**config.mk**
```make
export PLATFORM = asap7
export DESIGN_NAME = param_seviyeli_hafiza
export DESIGN_NICKNAME = d
export VERILOG_FILES = /design/src/rtl/param_seviyeli_hafiza.sv
export SDC_FILE = /design/constraint.sdc
export NUM_CORES = 1
export LEC_CHECK = 0
export BUFFER_PORTS_ARGS = -buffer_cell BUFx2_ASAP7_75t_R
export CORE_ASPECT_RATIO = 0.6
export CORE_MARGIN = 0.5
export CORE_UTILIZATION = 30
export CORNER = BC
export DETAILED_ROUTE_END_ITERATION = 12
export PLACE_DENSITY = 0.46
export SYNTH_ARGS = -nofsm -noshare
export SYNTH_HDL_FRONTEND = slang
export SYNTH_SLANG_ARGS = --single-unit
```
**constraint.sdc**
```tcl
# times in ps, capacitances in fF
create_clock -name clk -period 450 [get_ports clk]
set_input_delay 22.5 -clock clk [delete_from_list [all_inputs] [get_ports clk]]
set_output_delay 22.5 -clock clk [all_outputs]
set_load 1 [all_outputs]
```
**src/rtl/param_seviyeli_hafiza.sv**
```systemverilog
// rtl/param_seviyeli_hafiza.sv - two-level address-tracking data memory with saturating fault counter
//
// Ports:
//   clk, rst_n                   clock, asynchronous active-low reset
//   istek_gecerli / istek_hazir  request valid / ready (ready only in IDLE)
//   yazoku, adres, deger         request: 1=write 0=read, address, write data
//   sonuc, yanit_gecerli         read data, one-cycle response pulse
//   l1_hata, l2_hata             per-level miss flags, qualified by yanit_gecerli
//   hata_sayisi, sayac_sil       saturating fault count, synchronous clear
//   esik_asildi                  threshold flag (built only with HATA_ESIK_EN, else tied 0)
module param_seviyeli_hafiza #(
    parameter int ADDR_W  = 6,
    parameter int DATA_W  = 8,
    parameter int BLOCK_W = 3,
    parameter int CNT_W   = 4
`ifdef HATA_ESIK_EN
    ,
    parameter int ESIK    = 3
`endif
) (
    input  logic              clk,
    input  logic              rst_n,
    input  logic              istek_gecerli,
    output logic              istek_hazir,
    input  logic              yazoku,
    input  logic [ADDR_W-1:0] adres,
    input  logic [DATA_W-1:0] deger,
    output logic [DATA_W-1:0] sonuc,
    output logic              yanit_gecerli,
    output logic              l1_hata,
    output logic              l2_hata,
    output logic [CNT_W-1:0]  hata_sayisi,
    input  logic              sayac_sil,
    output logic              esik_asildi
);

    localparam int TAG_W = ADDR_W - 1 - BLOCK_W;
    localparam int BLK_W = ADDR_W - BLOCK_W;
    localparam int NBLK  = 2**BLK_W;
    localparam int DEPTH = 2**ADDR_W;

    typedef enum logic [1:0] {IDLE, L1, L2, OKU} state_t;

    state_t              state;
    logic [ADDR_W-1:0]   addr_q;
    logic [DATA_W-1:0]   mem [DEPTH];
    logic                l1_valid [2];
    logic [TAG_W-1:0]    l1_tag [2];
    logic                l2_valid [NBLK];
    logic [BLOCK_W-1:0]  l2_ofs [NBLK];
    logic                f1, f2;
    logic [CNT_W-1:0]    cnt, cnt_next;

    logic                accept;
    logic                q_half;
    logic [BLK_W-1:0]    q_blk;
    logic [BLOCK_W-1:0]  q_ofs;
    logic [TAG_W-1:0]    q_tag;
    logic                miss1, miss2, miss;

    assign istek_hazir = (state == IDLE);
    assign accept      = istek_gecerli & istek_hazir;
    assign hata_sayisi = cnt;

    assign q_half = addr_q[ADDR_W-1];
    assign q_blk  = addr_q[ADDR_W-1:BLOCK_W];
    assign q_ofs  = addr_q[BLOCK_W-1:0];
    assign q_tag  = addr_q[ADDR_W-2:BLOCK_W];

    assign miss1 = !l1_valid[q_half] || (l1_tag[q_half] != q_tag);
    assign miss2 = !l2_valid[q_blk]  || (l2_ofs[q_blk]  != q_ofs);
    // At most one level is evaluated per cycle, so the counter never needs +2.
    assign miss  = ((state == L1) && miss1) || ((state == L2) && miss2);

    always_comb begin
        cnt_next = cnt;
        if (sayac_sil)
            cnt_next = '0;
        else if (miss && (cnt != {CNT_W{1'b1}}))
            cnt_next = cnt + 1'b1;
    end

    // Data array has no reset; contents survive rst_n.
    always_ff @(posedge clk) begin
        if (accept && yazoku)
            mem[adres] <= deger;
    end

    always_ff @(posedge clk or negedge rst_n) begin
        if (!rst_n) begin
            state         <= IDLE;
            addr_q        <= '0;
            sonuc         <= '0;
            yanit_gecerli <= 1'b0;
            l1_hata       <= 1'b0;
            l2_hata       <= 1'b0;
            f1            <= 1'b0;
            f2            <= 1'b0;
            cnt           <= '0;
            for (int i = 0; i < 2; i++) begin
                l1_valid[i] <= 1'b0;
                l1_tag[i]   <= '0;
            end
            for (int i = 0; i < NBLK; i++) begin
                l2_valid[i] <= 1'b0;
                l2_ofs[i]   <= '0;
            end
        end else begin
            yanit_gecerli <= 1'b0;
            cnt           <= cnt_next;
            case (state)
                IDLE: begin
                    if (accept) begin
                        if (yazoku) begin
                            yanit_gecerli <= 1'b1;
                            l1_hata       <= 1'b0;
                            l2_hata       <= 1'b0;
                        end else begin
                            addr_q <= adres;
                            state  <= L1;
                        end
                    end
                end
                L1: begin
                    f1 <= miss1;
                    if (miss1) begin
                        l1_valid[q_half] <= 1'b1;
                        l1_tag[q_half]   <= q_tag;
                    end
                    state <= L2;
                end
                L2: begin
                    f2 <= miss2;
                    if (miss2) begin
                        l2_valid[q_blk] <= 1'b1;
                        l2_ofs[q_blk]   <= q_ofs;
                    end
                    state <= OKU;
                end
                OKU: begin
                    sonuc         <= mem[addr_q];
                    l1_hata       <= f1;
                    l2_hata       <= f2;
                    yanit_gecerli <= 1'b1;
                    state         <= IDLE;
                end
            endcase
        end
    end

`ifdef HATA_ESIK_EN
    localparam logic [CNT_W-1:0] ESIK_V = CNT_W'(ESIK);
    logic esik_q;

    // Sticky: set when the count reaches the threshold, cleared only by sayac_sil or reset.
    always_ff @(posedge clk or negedge rst_n) begin
        if (!rst_n)
            esik_q <= 1'b0;
        else if (sayac_sil)
            esik_q <= 1'b0;
        else if (cnt_next >= ESIK_V)
            esik_q <= 1'b1;
    end

    assign esik_asildi = esik_q;
`else
    assign esik_asildi = 1'b0;
`endif

endmodule

```
# Word-level counts from Yosys, hierarchy flattened
# Memories as Yosys holds them, arrays and structs flattened. A register that Yosys moved wholly into a read port is not among the register bits.
# Index checks and enable logic that the tools add are counted.
dict set report totals {
  output_inout_bits 17
  input_bits 19
  memories 1
  register_bits 55
  ramBits 512
}
# name depth width rd rd_clocked_by_memory_dff write_ports line
set mem_list {}
lappend mem_list {mem 64 8 1 1 1 46} ;# logic [DATA_W-1:0] mem [DEPTH];
dict set report op_classes {
  eq_ne 9
  bitwise 6
  muxes 36
  order_cmp 4
  add_sub_neg 1
  n_reduce_logical 20
}
# operator count
set op_table {}
lappend op_table {{$bwmux W24} 1}
lappend op_table {{$mux W1} 13}
lappend op_table {{$mux W2} 6}
lappend op_table {{$bmux W3 S3} 1}
lappend op_table {{$demux W3 S3} 1}
lappend op_table {{$mux W3} 3}
lappend op_table {{$mux W4} 2}
lappend op_table {{$or A8 B8 Y8} 1}
lappend op_table {{$pmux W2 S4} 1}
lappend op_table {{$logic_and A1 B1 Y1} 6}
lappend op_table {{$pmux W1 S2} 3}
lappend op_table {{$reduce_and A2 Y1} 3}
lappend op_table {{$reduce_and A3 Y1} 2}
lappend op_table {{$add A4 B1 Y4 const B} 1}
lappend op_table {{$bwmux W4} 1}
lappend op_table {{$eq A2 B2 Y1 const B} 2}
lappend op_table {{$ge A4 B4 Y1 const B} 1}
lappend op_table {{$lt A4 B1 Y1 const B} 1}
lappend op_table {{$ne A2 B1 Y1 const B} 2}
lappend op_table {{$ne A4 B4 Y1 const B} 1}
lappend op_table {{$not A3 Y4} 1}
lappend op_table {{$reduce_bool A2 Y1} 2}
lappend op_table {{$bmux W1 S3} 1}
lappend op_table {{$demux W1 S3} 1}
lappend op_table {{15 further kinds} 19}

# Longest topological paths before layout
# Gate-level depths: netlist (run 1).
dict set report depth {
  word_depth 11
  ltp_mapped 11
  ltp_nobuf 8
}

# Least setup slack after synthesis (run 1)
# OpenSTA, ideal clock, no wires.
dict set report synth_timing {
  path_kind {register to register}
  from {register addr_q[3]}
  to {register l2_ofs[22] (netlist name)}
  required_time_ps 435.3
  n_path_buf 2
  synth_period_minus_slack_ps 250.0
  arrival_ps 235.3
  path_stages_with_launch 11
  path_slack_ps 200.0
  setup_time_ps 14.7
  path_cell_list {DFFASRHQNx1 -> INVx2 -> BUFx6f -> NAND2x1 -> AO33x2 -> OR3x1 -> AND3x1 -> AO21x2 -> BUFx3 -> OAI21x1 -> OA21x2}
}
dict set report synth_between {
  elab_chain_len 7
  elab_cells_between_ends 17
}
# element line
set synth_rtl {}
lappend synth_rtl {{start, declared} 45} ;# logic [ADDR_W-1:0] addr_q;
lappend synth_rtl {{start signal, assigned} 119} ;# addr_q <= adres;
lappend synth_rtl {{$not A3 Y4 (not written as such) *} {71, 136}}
lappend synth_rtl {{$bmux W3 S3 or $bmux W1 S3 (tied branches)} 71} ;# assign miss2 = !l2_valid[q_blk] || (l2_ofs[q_blk] != q_ofs);
lappend synth_rtl {{$mux W3 (not written as such) or $mux W1 (tied branches) (2 in a row)} 71}
lappend synth_rtl {{$ne A3 B3 Y1 or $logic_not A1 Y1 (tied branches)} 71}
lappend synth_rtl {{$logic_or A1 B1 Y1} 71}
lappend synth_rtl {{$reduce_and A2 Y1 (no source line)} --}
lappend synth_rtl {{end signal, assigned by index} 136} ;# l2_ofs[q_blk] <= q_ofs;
lappend synth_rtl {{end, declared} 50} ;# logic [BLOCK_W-1:0] l2_ofs [NBLK];
# Mark *: on every way between the ends. The rest lies on a longest branch, timed or not. The select of a mux whose other input is x is not followed.
# A chain may end at the register's enable or synchronous reset.

# Final worst setup path (run 1)
dict set report layout_timing {
  from {register addr_q[5]}
  to {register l2_ofs[10] (netlist name)}
}
# Same word-level chain as after synthesis.

==> impl_results.md, run 1 <==
- Vias in the first global route: 23.1k
- M4 WL: 1010 µm
- # diodes: 0
- Startpoint types: register
- Yosys top cell area share: 0.379
- GRT overflow: 0
- M3 routed WL: 4420 µm
- Global-route wire length before repair: 15100 µm
- Via density: 8.18
- Synth Register Bits: 575
- Main combinational cell family by area after synthesis: compound AO/OA/AOI/OAI gates
- Mapped Area: 394 µm²
- DR WL/cell: 3.25 µm
- Power per Cell Area: 18500 nW/µm²
- Row Count: 103
- Setup crit end kind: register
- Post-Route WL: 10700 µm
- Nets: 3026
- Clk buf depth: 3
- Asr flop ratio synth: 0.110
- Worst-Skew Late Latency: 70 ps
- Port bufs: 34
- Gr usage total: 0.0897
- Final min period: 367 ps
- H-tree depth: 1
- Yosys warnings: 1
- Detailed placement HPWL: 6870 µm
- RSZ-0062 raised after global routing: false
- Critical-path cell list: AND2x2 -> AO33x2 -> OAI21x1 -> AND4x1 -> AO21x2 -> OR2x6 -> OA21x2
- Die area: 1390 µm²
- Leak: 263 nW
- Setup violations, final: 0
- Final worst path period share: 0.816
- Hold Vio Cnt, Final: 0
- Synth unique cells: 40
- Gate Count Post-Synth: 3060
- Pin count of the biggest net entering global routing: 76
- Syn avg cell area: 0.129 µm²
- Root Buffer: BUFx16f
- Worst-path cell with the longest stage delay: DFFASRHQNx1
- Area growth syn-to-layout: 3.94%
- Final ANT Viol Nets: 0
- XOR/XNOR Fraction of Synth Area: 0.00122
- Core area: 1300 µm²
- Pwr Total: 7.57 mW
- Worst setup margin: 82.7 ps
- Slew headroom: 0.199
- Post-CTS resize count: 0
- Hold WS: 12.0 ps
- Max stage delay on crit path: 93 ps
- Actual transition at the worst max-transition pin: 256 ps
- Total of max-cap violations: 0
- Data required time of the worst path: 506 ps
- Post-synthesis sequential area ratio: 0.439
- Simple-gate share of the synthesized area: 0.245
- Final GP Congestion: 0.582
- Critical path class: register to register
- M2 wire length: 5100 µm
- CTS Sinks: 575
- Vias: 26.9k
- Share of cells above drive strength 1: 0.256
- Die width: 47.8 µm
- Residual DRC: 0
- Worst hold path class: primary input to register
- Setup_tns: 0 ps
- Compound-Gate Fraction of Synth Area: 0.252
- Num CTS Buffers: 28
- Effective utilization at floorplan: 0.303
- Num ports: 36
- CTS tree: built
- Drt initial violations: 576
- Crit path max fanout: 33
- Core Util, Final: 0.315
- Clock skew: 7.41 ps
- Most frequent cell after synthesis: AO21x1
- Crit path DAT: 423 ps
- Worst-path clk slew: 14 ps
- Place WS: 95.9 ps
- Die span in y: 29.1 µm
- Peak VDD IR: 5.36 mV
- Max Clock Freq: 2720 MHz
- Main area contributors after synthesis: DFFHQNx1 (38%), AO21x1 (15%), NOR2x1 (11%)
- Pre-antenna DRT Iters: 4
- Post-synth top flop: DFFHQNx1
- Status: complete, no violations
- Yosys top cell by area: DFFHQNx1
- Synth top cells by count: AO21x1 (680), DFFHQNx1 (512), NOR2x1 (491), AND2x2 (229), BUFx2 (225)
- Slew Limit Fails: 0
- Post-synthesis adder-cell area fraction: 0
sequential cells by signal, indices dropped and copies added, names as in the netlist, 2 cells and up:
register,cells
addr_q,6
state,2
l2_ofs,24
mem,512
l2_valid,8
hata_sayisi,4
sonuc,8
l1_tag,4
l1_valid,2
cells in the final DEF, fill, tap and decap left out, types with 75 or more instances in the layout:
master	n
AO21x1	680
DFFHQNx1	512
NOR2x1	491
AND2x2	229
NAND2x1	155
OA211x2	148
INVx1	113
OA21x2	96
BUFx2	82
OR2x2	75
worst max-delay path: cells and delay by family (launching register included):
kind / cells / cell delay, ps
flip-flops: 1 / 93
AND/OR/NAND/NOR: 3 / 113
AO/OA/AOI/OAI: 4 / 124
metrics by stage:
stage / cells / cell area (µm²)
after floorplan: 3122 / 397
final: 3286 / 410
after global placement: 3193 / 392
after detailed placement: 3193 / 392
after global routing: 3286 / 410
after CTS: 3286 / 410
per-layer routing:
metal  GRT usage  vias to the layer above  share of wire
M7             0                        -              0
M6             0                        0              0
M5       0.00928                        0          0.015
M4        0.0324                      108          0.095
M3         0.155                     1313           0.41
M2         0.246                    15436           0.48
M1             -                    10024              -
cell type report:
type / count / area [µm²]
clock buffers: 44 / 14.6
clock inverters: 7 / 0.802
fillers: 5748 / 891
inverters: 119 / 5.35
multi-input cells: 2105 / 196
flip-flops and latches: 575 / 173
well taps: 258 / 7.52
tie cells: 64 / 2.80
repair buffers: 114 / 9.45
cells by family after synthesis:
family / after synthesis
AOI/OAI and AO/OA: 1026
xor gates and xnor gates: 3
buffers and inverters: 378
DFF: 575
other: 2
and+or+nand+nor: 1076
path summary, 6_finish.rpt:
check                           from          end  slack, ps  cells past startpoint
hold reg to reg                   f1      l1_hata         32                      1
max in group asynchronous      rst_n   l2_ofs[22]        384                      5
setup / recovery           addr_q[5]   l2_ofs[10]         83                      7
min in group asynchronous      rst_n  l2_valid[1]         16                      5
hold / removal              deger[3]   mem[31][3]         12                      3
setup reg to reg           addr_q[5]   l2_ofs[10]         83                      7
where the power goes:
part           internal (mW)  leakage (nW)  switching [mW]
clock network          0.966          15.2           0.701
logic                   1.46           175            1.55
registers               2.57          73.3           0.326
total                   5.00           263            2.58
repair_timing:
action,in CTS,in global routing
hold buffers,42,0
endpoints found under the hold margin,55,0
endpoints found under the setup margin,0,0
setup buffers,0,0
Power figures use the tool's default switching activity.
==> run 2, diff against run 1 <==
- PLACE_DENSITY: 0.46 -> 0.48
- clock period: 450 -> 330 ps (I/O delays scaled with it)
==> run 2 against run 1 <==
First-iteration DRC count down 4.5%; count of clock-buffer cells in the layout is 3 higher; non-clock buffer count increased by 64; global-route usage down 0.095 points.
==> impl_results.md, run 2 (synthesized netlist as in run 1, its figures left out) <==
- Data required time of the worst path: 388 ps
- Slew headroom: 0.473
- Port bufs: 34
- Post-Route WL: 10600 µm
- Drt initial violations: 550
- Root Buffer: BUFx16f
- Critical path class: register to register
- Placed instance count: 3245
- Critical-path cell list: BUFx6f -> OR2x2 -> OAI21x1 -> AO21x1 -> AO21x1 -> AND3x1 -> AO21x2 -> BUFx6f -> OR2x2 -> OA21x2
- Crit-path leading delay family: compound AO/OA/AOI/OAI gates
- Pin count of the biggest net entering global routing: 65
- Effective utilization at floorplan: 0.303
- Num ports: 36
- Total of max-cap violations: 0
- Area of the multi-input gates: 196 µm²
- Non-filler cells, final: 3351
- GR peak layer: M2
- Clock skew: 10.1 ps
- Max stage delay on crit path: 50 ps
- Crit path DAT: 361 ps
- CTS tree: built
- DR WL/cell: 3.16 µm
- Number of flip-flops under the largest register name: 512
- Die width: 47.8 µm
- Max Clock Freq: 3300 MHz
- Crit path max fanout: 40
- Die span in y: 29.1 µm
- Power per Cell Area: 25200 nW/µm²
- Commonest non-fill, non-tap cell in the layout: AO21x1
- Pre-antenna DRT Iters: 5
- Nets: 3090
- Pwr Total: 10.5 mW
- Global-route wire length before repair: 14900 µm
- Final min period: 303 ps
- Worst-Skew Late Latency: 77 ps
- CP bufs+invs: 2
- Area growth syn-to-layout: 5.66%
- Residual DRC: 0
- Fill cells: 6006
- Largest Register: mem
- RSZ-0062 raised after global routing: false
- Vias: 27.0k
- Via density: 8.06
- Die area: 1390 µm²
- Status: complete, no violations
- Vias in the first global route: 22.4k
- Most frequent cells in the layout: AO21x1 (680), DFFHQNx1 (512), NOR2x1 (491), AND2x2 (229), NAND2x1 (155)
- Startpoint types: register
- Hold Vio Cnt, Final: 0
- Gr usage total: 0.0887
- Setup_tns: 0 ps
- M2 usage: 0.263
- # diodes: 0
- Setup violations, final: 0
- Post-CTS Setup Inserts: 0
- Final GP Congestion: 0.574
- Routing usage on M3: 0.145
- Worst hold path class: primary input to async pin
- H-tree depth: 1
- Setup crit end kind: register
- Leak: 269 nW
- Share of cells above drive strength 1: 0.272
- Worst-path cell with the longest stage delay: DFFASRHQNx1
- Row Count: 103
- Clk buf depth: 3
- Detailed placement HPWL: 7080 µm
- CTS Sinks: 575
- Slew Limit Fails: 0
- Final worst path period share: 0.919
- M4 GRT Util: 0.0238
- Worst-path clk slew: 19 ps
- Core area: 1300 µm²
- GRT overflow: 0
- Seq. cell area: 173 µm²
- Num CTS Buffers: 28
- Peak VDD IR: 7.88 mV
- Final ANT Viol Nets: 0
- Largest registers: mem x512, l2_ofs x24
- Actual transition at the worst max-transition pin: 169 ps
-- run 2: changes by cell type in the layout (fill, tap and decap cells not counted) --
cell,previous run,this run
INVx3,7,4
CKINVDCx5p33,1,0
BUFx4f,4,9
BUFx24,27,26
INVx6,1,0
BUFx8,1,0
BUFx6f,10,31
INVx5,0,3
BUFx2,82,91
BUFx12,3,6
BUFx3,28,59
-- run 2: timing repair --
item	in CTS	in global routing
hold endpoints to repair	123	0
hold buffers	54	0
gates resized for setup	0	0
-- run 2: area by class of cell --
| class | count | share of cell area |
|---|---|---|
| clock inverter | 5 | 0.00108 |
| sequential | 575 | 0.416 |
| inverter | 119 | 0.0128 |
| tap | 258 | 0.0181 |
| timing repair buffer | 178 | 0.0386 |
| tie | 64 | 0.00672 |
| multi-input combinational | 2105 | 0.471 |
| clock buffer | 47 | 0.0360 |
-- run 2: final timing paths --
path                                   from          end  slack (ps)  cells after the start
worst max-delay path              addr_q[3]    l2_ofs[2]          27                     10
worst min-delay path                  rst_n   l2_ofs[19]           5                      5
max in group asynchronous             rst_n    l2_ofs[6]         277                      5
worst max register to register    addr_q[3]    l2_ofs[2]          27                     10
min in group clk                   deger[3]   mem[20][3]           8                      3
worst min register to register  l2_valid[4]  l2_valid[4]          38                      1
-- run 2: metrics by stage --
| step | hold WS [ps] | cell area, µm² | utilization | worst slack [ps] |
|---|---|---|---|---|
| after global placement | 27.5 | 397 | 0.306 | 44.7 |
| after CTS | 0.745 | 417 | 0.320 | 39.0 |
| after global routing | 7.39 | 417 | 0.320 | 23.1 |
| after floorplan | -0.403 | 397 | - | 80.0 |
| after detailed placement | 27.4 | 397 | 0.306 | 42.2 |
| final | 5.35 | 417 | 0.320 | 26.7 |
-- run 2: power breakdown --
group	internal, mW	switching [mW]	leakage, nW
sequential	3.50	0.424	73.3
combinational	2.11	2.15	181
clock	1.35	0.957	15.5
-- run 2: routing by layer --
layer	share of wire	up-vias	wire (µm)
M1	-	10153	-
M3	0.39	1200	4170
M2	0.52	15567	5460
M6	0	0	0
M7	0	-	0
M4	0.079	94	834
M5	0.011	2	114
-- run 2: worst min-delay path, stage by stage --
cell and delay [ps]:
BUFx2 10, BUFx2 12, BUFx2 12, BUFx2 15
BUFx3 36
==> run 3, diff against run 2 <==
- ABC_AREA: default -> 1
==> run 3 against run 2 <==
First-iteration DRC count is 0.55% higher; synthesized cell count hardly changed; total power is 1.3% lower; critical path depth is 1 lower; clock power is 4% higher; core utilization is 0.15 points higher; largest cell class unchanged; die area is 1.1% higher; hold slack better by 5.0 ps; via count is 2.5% higher.
==> impl_results.md, run 3 <==
- Leak: 276 nW
- Drt initial violations: 553
- Slew headroom: 0.324
- Vias: 27.7k
- Root Buffer: BUFx16f
- Detailed placement HPWL: 7030 µm
- Synth top cells by count: NAND2x1 (623), AO21x1 (539), DFFHQNx1 (512), OA21x2 (502), BUFx2 (222)
- Post-Route WL: 10700 µm
- Num CTS Buffers: 28
- Clk buf depth: 3
- Worst hold path class: primary input to register
- Actual transition at the worst max-transition pin: 216 ps
- Final min period: 304 ps
- Via density: 8.19
- Clock skew: 8.81 ps
- Area growth syn-to-layout: 6.50%
- Syn avg cell area: 0.130 µm²
- CTS tree: built
- Place WS: 20.8 ps
- Yosys top cell area share: 0.374
- GRT overflow: 0
- Final GP Congestion: 0.551
- CTS Sinks: 575
- Hold Vio Cnt, Final: 0
- Number of flip-flops under the largest register name: 512
- Worst setup margin: 26.2 ps
- Critical path class: register to register
- Fill cells: 6044
- Worst-path clk slew: 15 ps
- Mapped Area: 399 µm²
- Peak VDD IR: 7.00 mV
- Residual DRC: 0
- Gate Count Post-Synth: 3062
- Final worst path period share: 0.921
- Area of the multi-input gates: 200 µm²
- RSZ-0062 raised after global routing: false
- Total of max-cap violations: 0
- Synth unique cells: 40
- Gr usage total: 0.0888
- Setup violations, final: 0
- Startpoint types: register
- Worst-Skew Late Latency: 71 ps
- Die span in y: 29.2 µm
- Row Count: 104
- Power per Cell Area: 24400 nW/µm²
- Hold WS: 10.3 ps
- Status: complete, no violations
- Asr flop ratio synth: 0.110
- Global-route wire length before repair: 15200 µm
- Largest Register: mem
- Nets: 3119
- Slew Limit Fails: 0
- Effective utilization at floorplan: 0.302
- Final ANT Viol Nets: 0
- Setup crit end kind: register
- Commonest non-fill, non-tap cell in the layout: NAND2x1
- Vias in the first global route: 22.8k
- Die width: 48.1 µm
- Pre-antenna DRT Iters: 4
- Post-synth top flop: DFFHQNx1
- Most frequent cell after synthesis: NAND2x1
- Main area contributors after synthesis: DFFHQNx1 (37%), NAND2x1 (14%), OA21x2 (13%)
- Largest registers: mem x512, l2_ofs x24
- Pin count of the biggest net entering global routing: 66
- Num ports: 36
- Pwr Total: 10.3 mW
- Core area: 1320 µm²
- Setup_tns: 0 ps
- # diodes: 0
- DR WL/cell: 3.17 µm
- Die area: 1410 µm²
- Crit path DAT: 359 ps
- Data required time of the worst path: 385 ps
- Crit path max fanout: 46
- H-tree depth: 1
- Synth Register Bits: 575
- Post-CTS resize count: 0
- Yosys top cell by area: DFFHQNx1
- Port bufs: 34
- Most frequent cells in the layout: NAND2x1 (623), AO21x1 (539), DFFHQNx1 (512), OA21x2 (502), AND3x1 (131)
- Share of cells above drive strength 1: 0.262
- Yosys warnings: 1
- Post-synthesis sequential area ratio: 0.434
- Seq. cell area: 173 µm²
- Max Clock Freq: 3290 MHz
-- run 3: cells by family (layout without fill, tap and decap cells) --
family	count (synthesis)	count (layout)	synth area share
flops	575	575	0.434
simple gates	949	949	0.217
xor+xnor	4	4	0.00165
other cells	2	64	0.000219
buf+inv	375	372	0.0631
compound gates	1157	1157	0.284
-- run 3: metrics by stage --
| stage | cell area [µm²] | instances | utilization |
|---|---|---|---|
| detailed placement | 404 | 3280 | 0.307 |
| finish | 425 | 3382 | 0.322 |
| CTS | 424 | 3377 | 0.321 |
| global route | 425 | 3382 | 0.322 |
| global placement | 404 | 3280 | 0.307 |
| floorplan | 401 | 3124 | - |
-- run 3: critical path, stage by stage (launching register included) --
cell and delay [ps]:
DFFASRHQNx1 56, BUFx6f 32, BUFx6f 27, AO21x1 29, AO21x1 16, AO21x1 17, AO21x1 21, NAND2x1 14
NOR3x1 19, AOI21x1 10
-- run 3: where the power goes --
group / internal, mW / switching, mW / total (mW)
clock: 1.42 / 0.966 / 2.39
combinational: 2.06 / 2.54 / 4.60
sequential: 3.11 / 0.238 / 3.35
-- run 3: area by class of cell --
type / instances / share of cell area
multi-input combinational: 2110 / 0.472
sequential: 575 / 0.408
timing repair buffer: 207 / 0.0452
clock buffer: 47 / 0.0372
tap: 261 / 0.0179
inverter: 114 / 0.0123
tie: 64 / 0.00659
clock inverter: 4 / 0.00127
-- run 3: worst paths after layout --
| path | start | to | slack (ps) | cells past startpoint |
|---|---|---|---|---|
| worst min register to register | l1_valid[1] | l1_valid[1] | 38 | 1 |
| min in group asynchronous | rst_n | l2_ofs[2] | 15 | 3 |
| worst max-delay path | addr_q[0] | sonuc[2] | 26 | 9 |
| worst min-delay path | adres[4] | addr_q[4] | 10 | 5 |
| worst max register to register | addr_q[0] | sonuc[2] | 26 | 9 |
| max in group asynchronous | rst_n | state[0] | 242 | 4 |
-- run 3: per-layer routing --
metal / up-vias / wire (µm) / global-route usage
M1: 10258 / - / -
M4: 95 / 755 / 0.0189
M6: 0 / 6 / 0
M7: - / 0 / 0
M3: 1199 / 4250 / 0.145
M2: 16136 / 5590 / 0.267
M5: 2 / 106 / 0.00609
-- run 3: timing repair --
action / CTS / global route
endpoints found under the setup margin: 0 / 1
setup buffers: 0 / 5
endpoints found under the hold margin: 131 / 0
hold buffers: 46 / 0
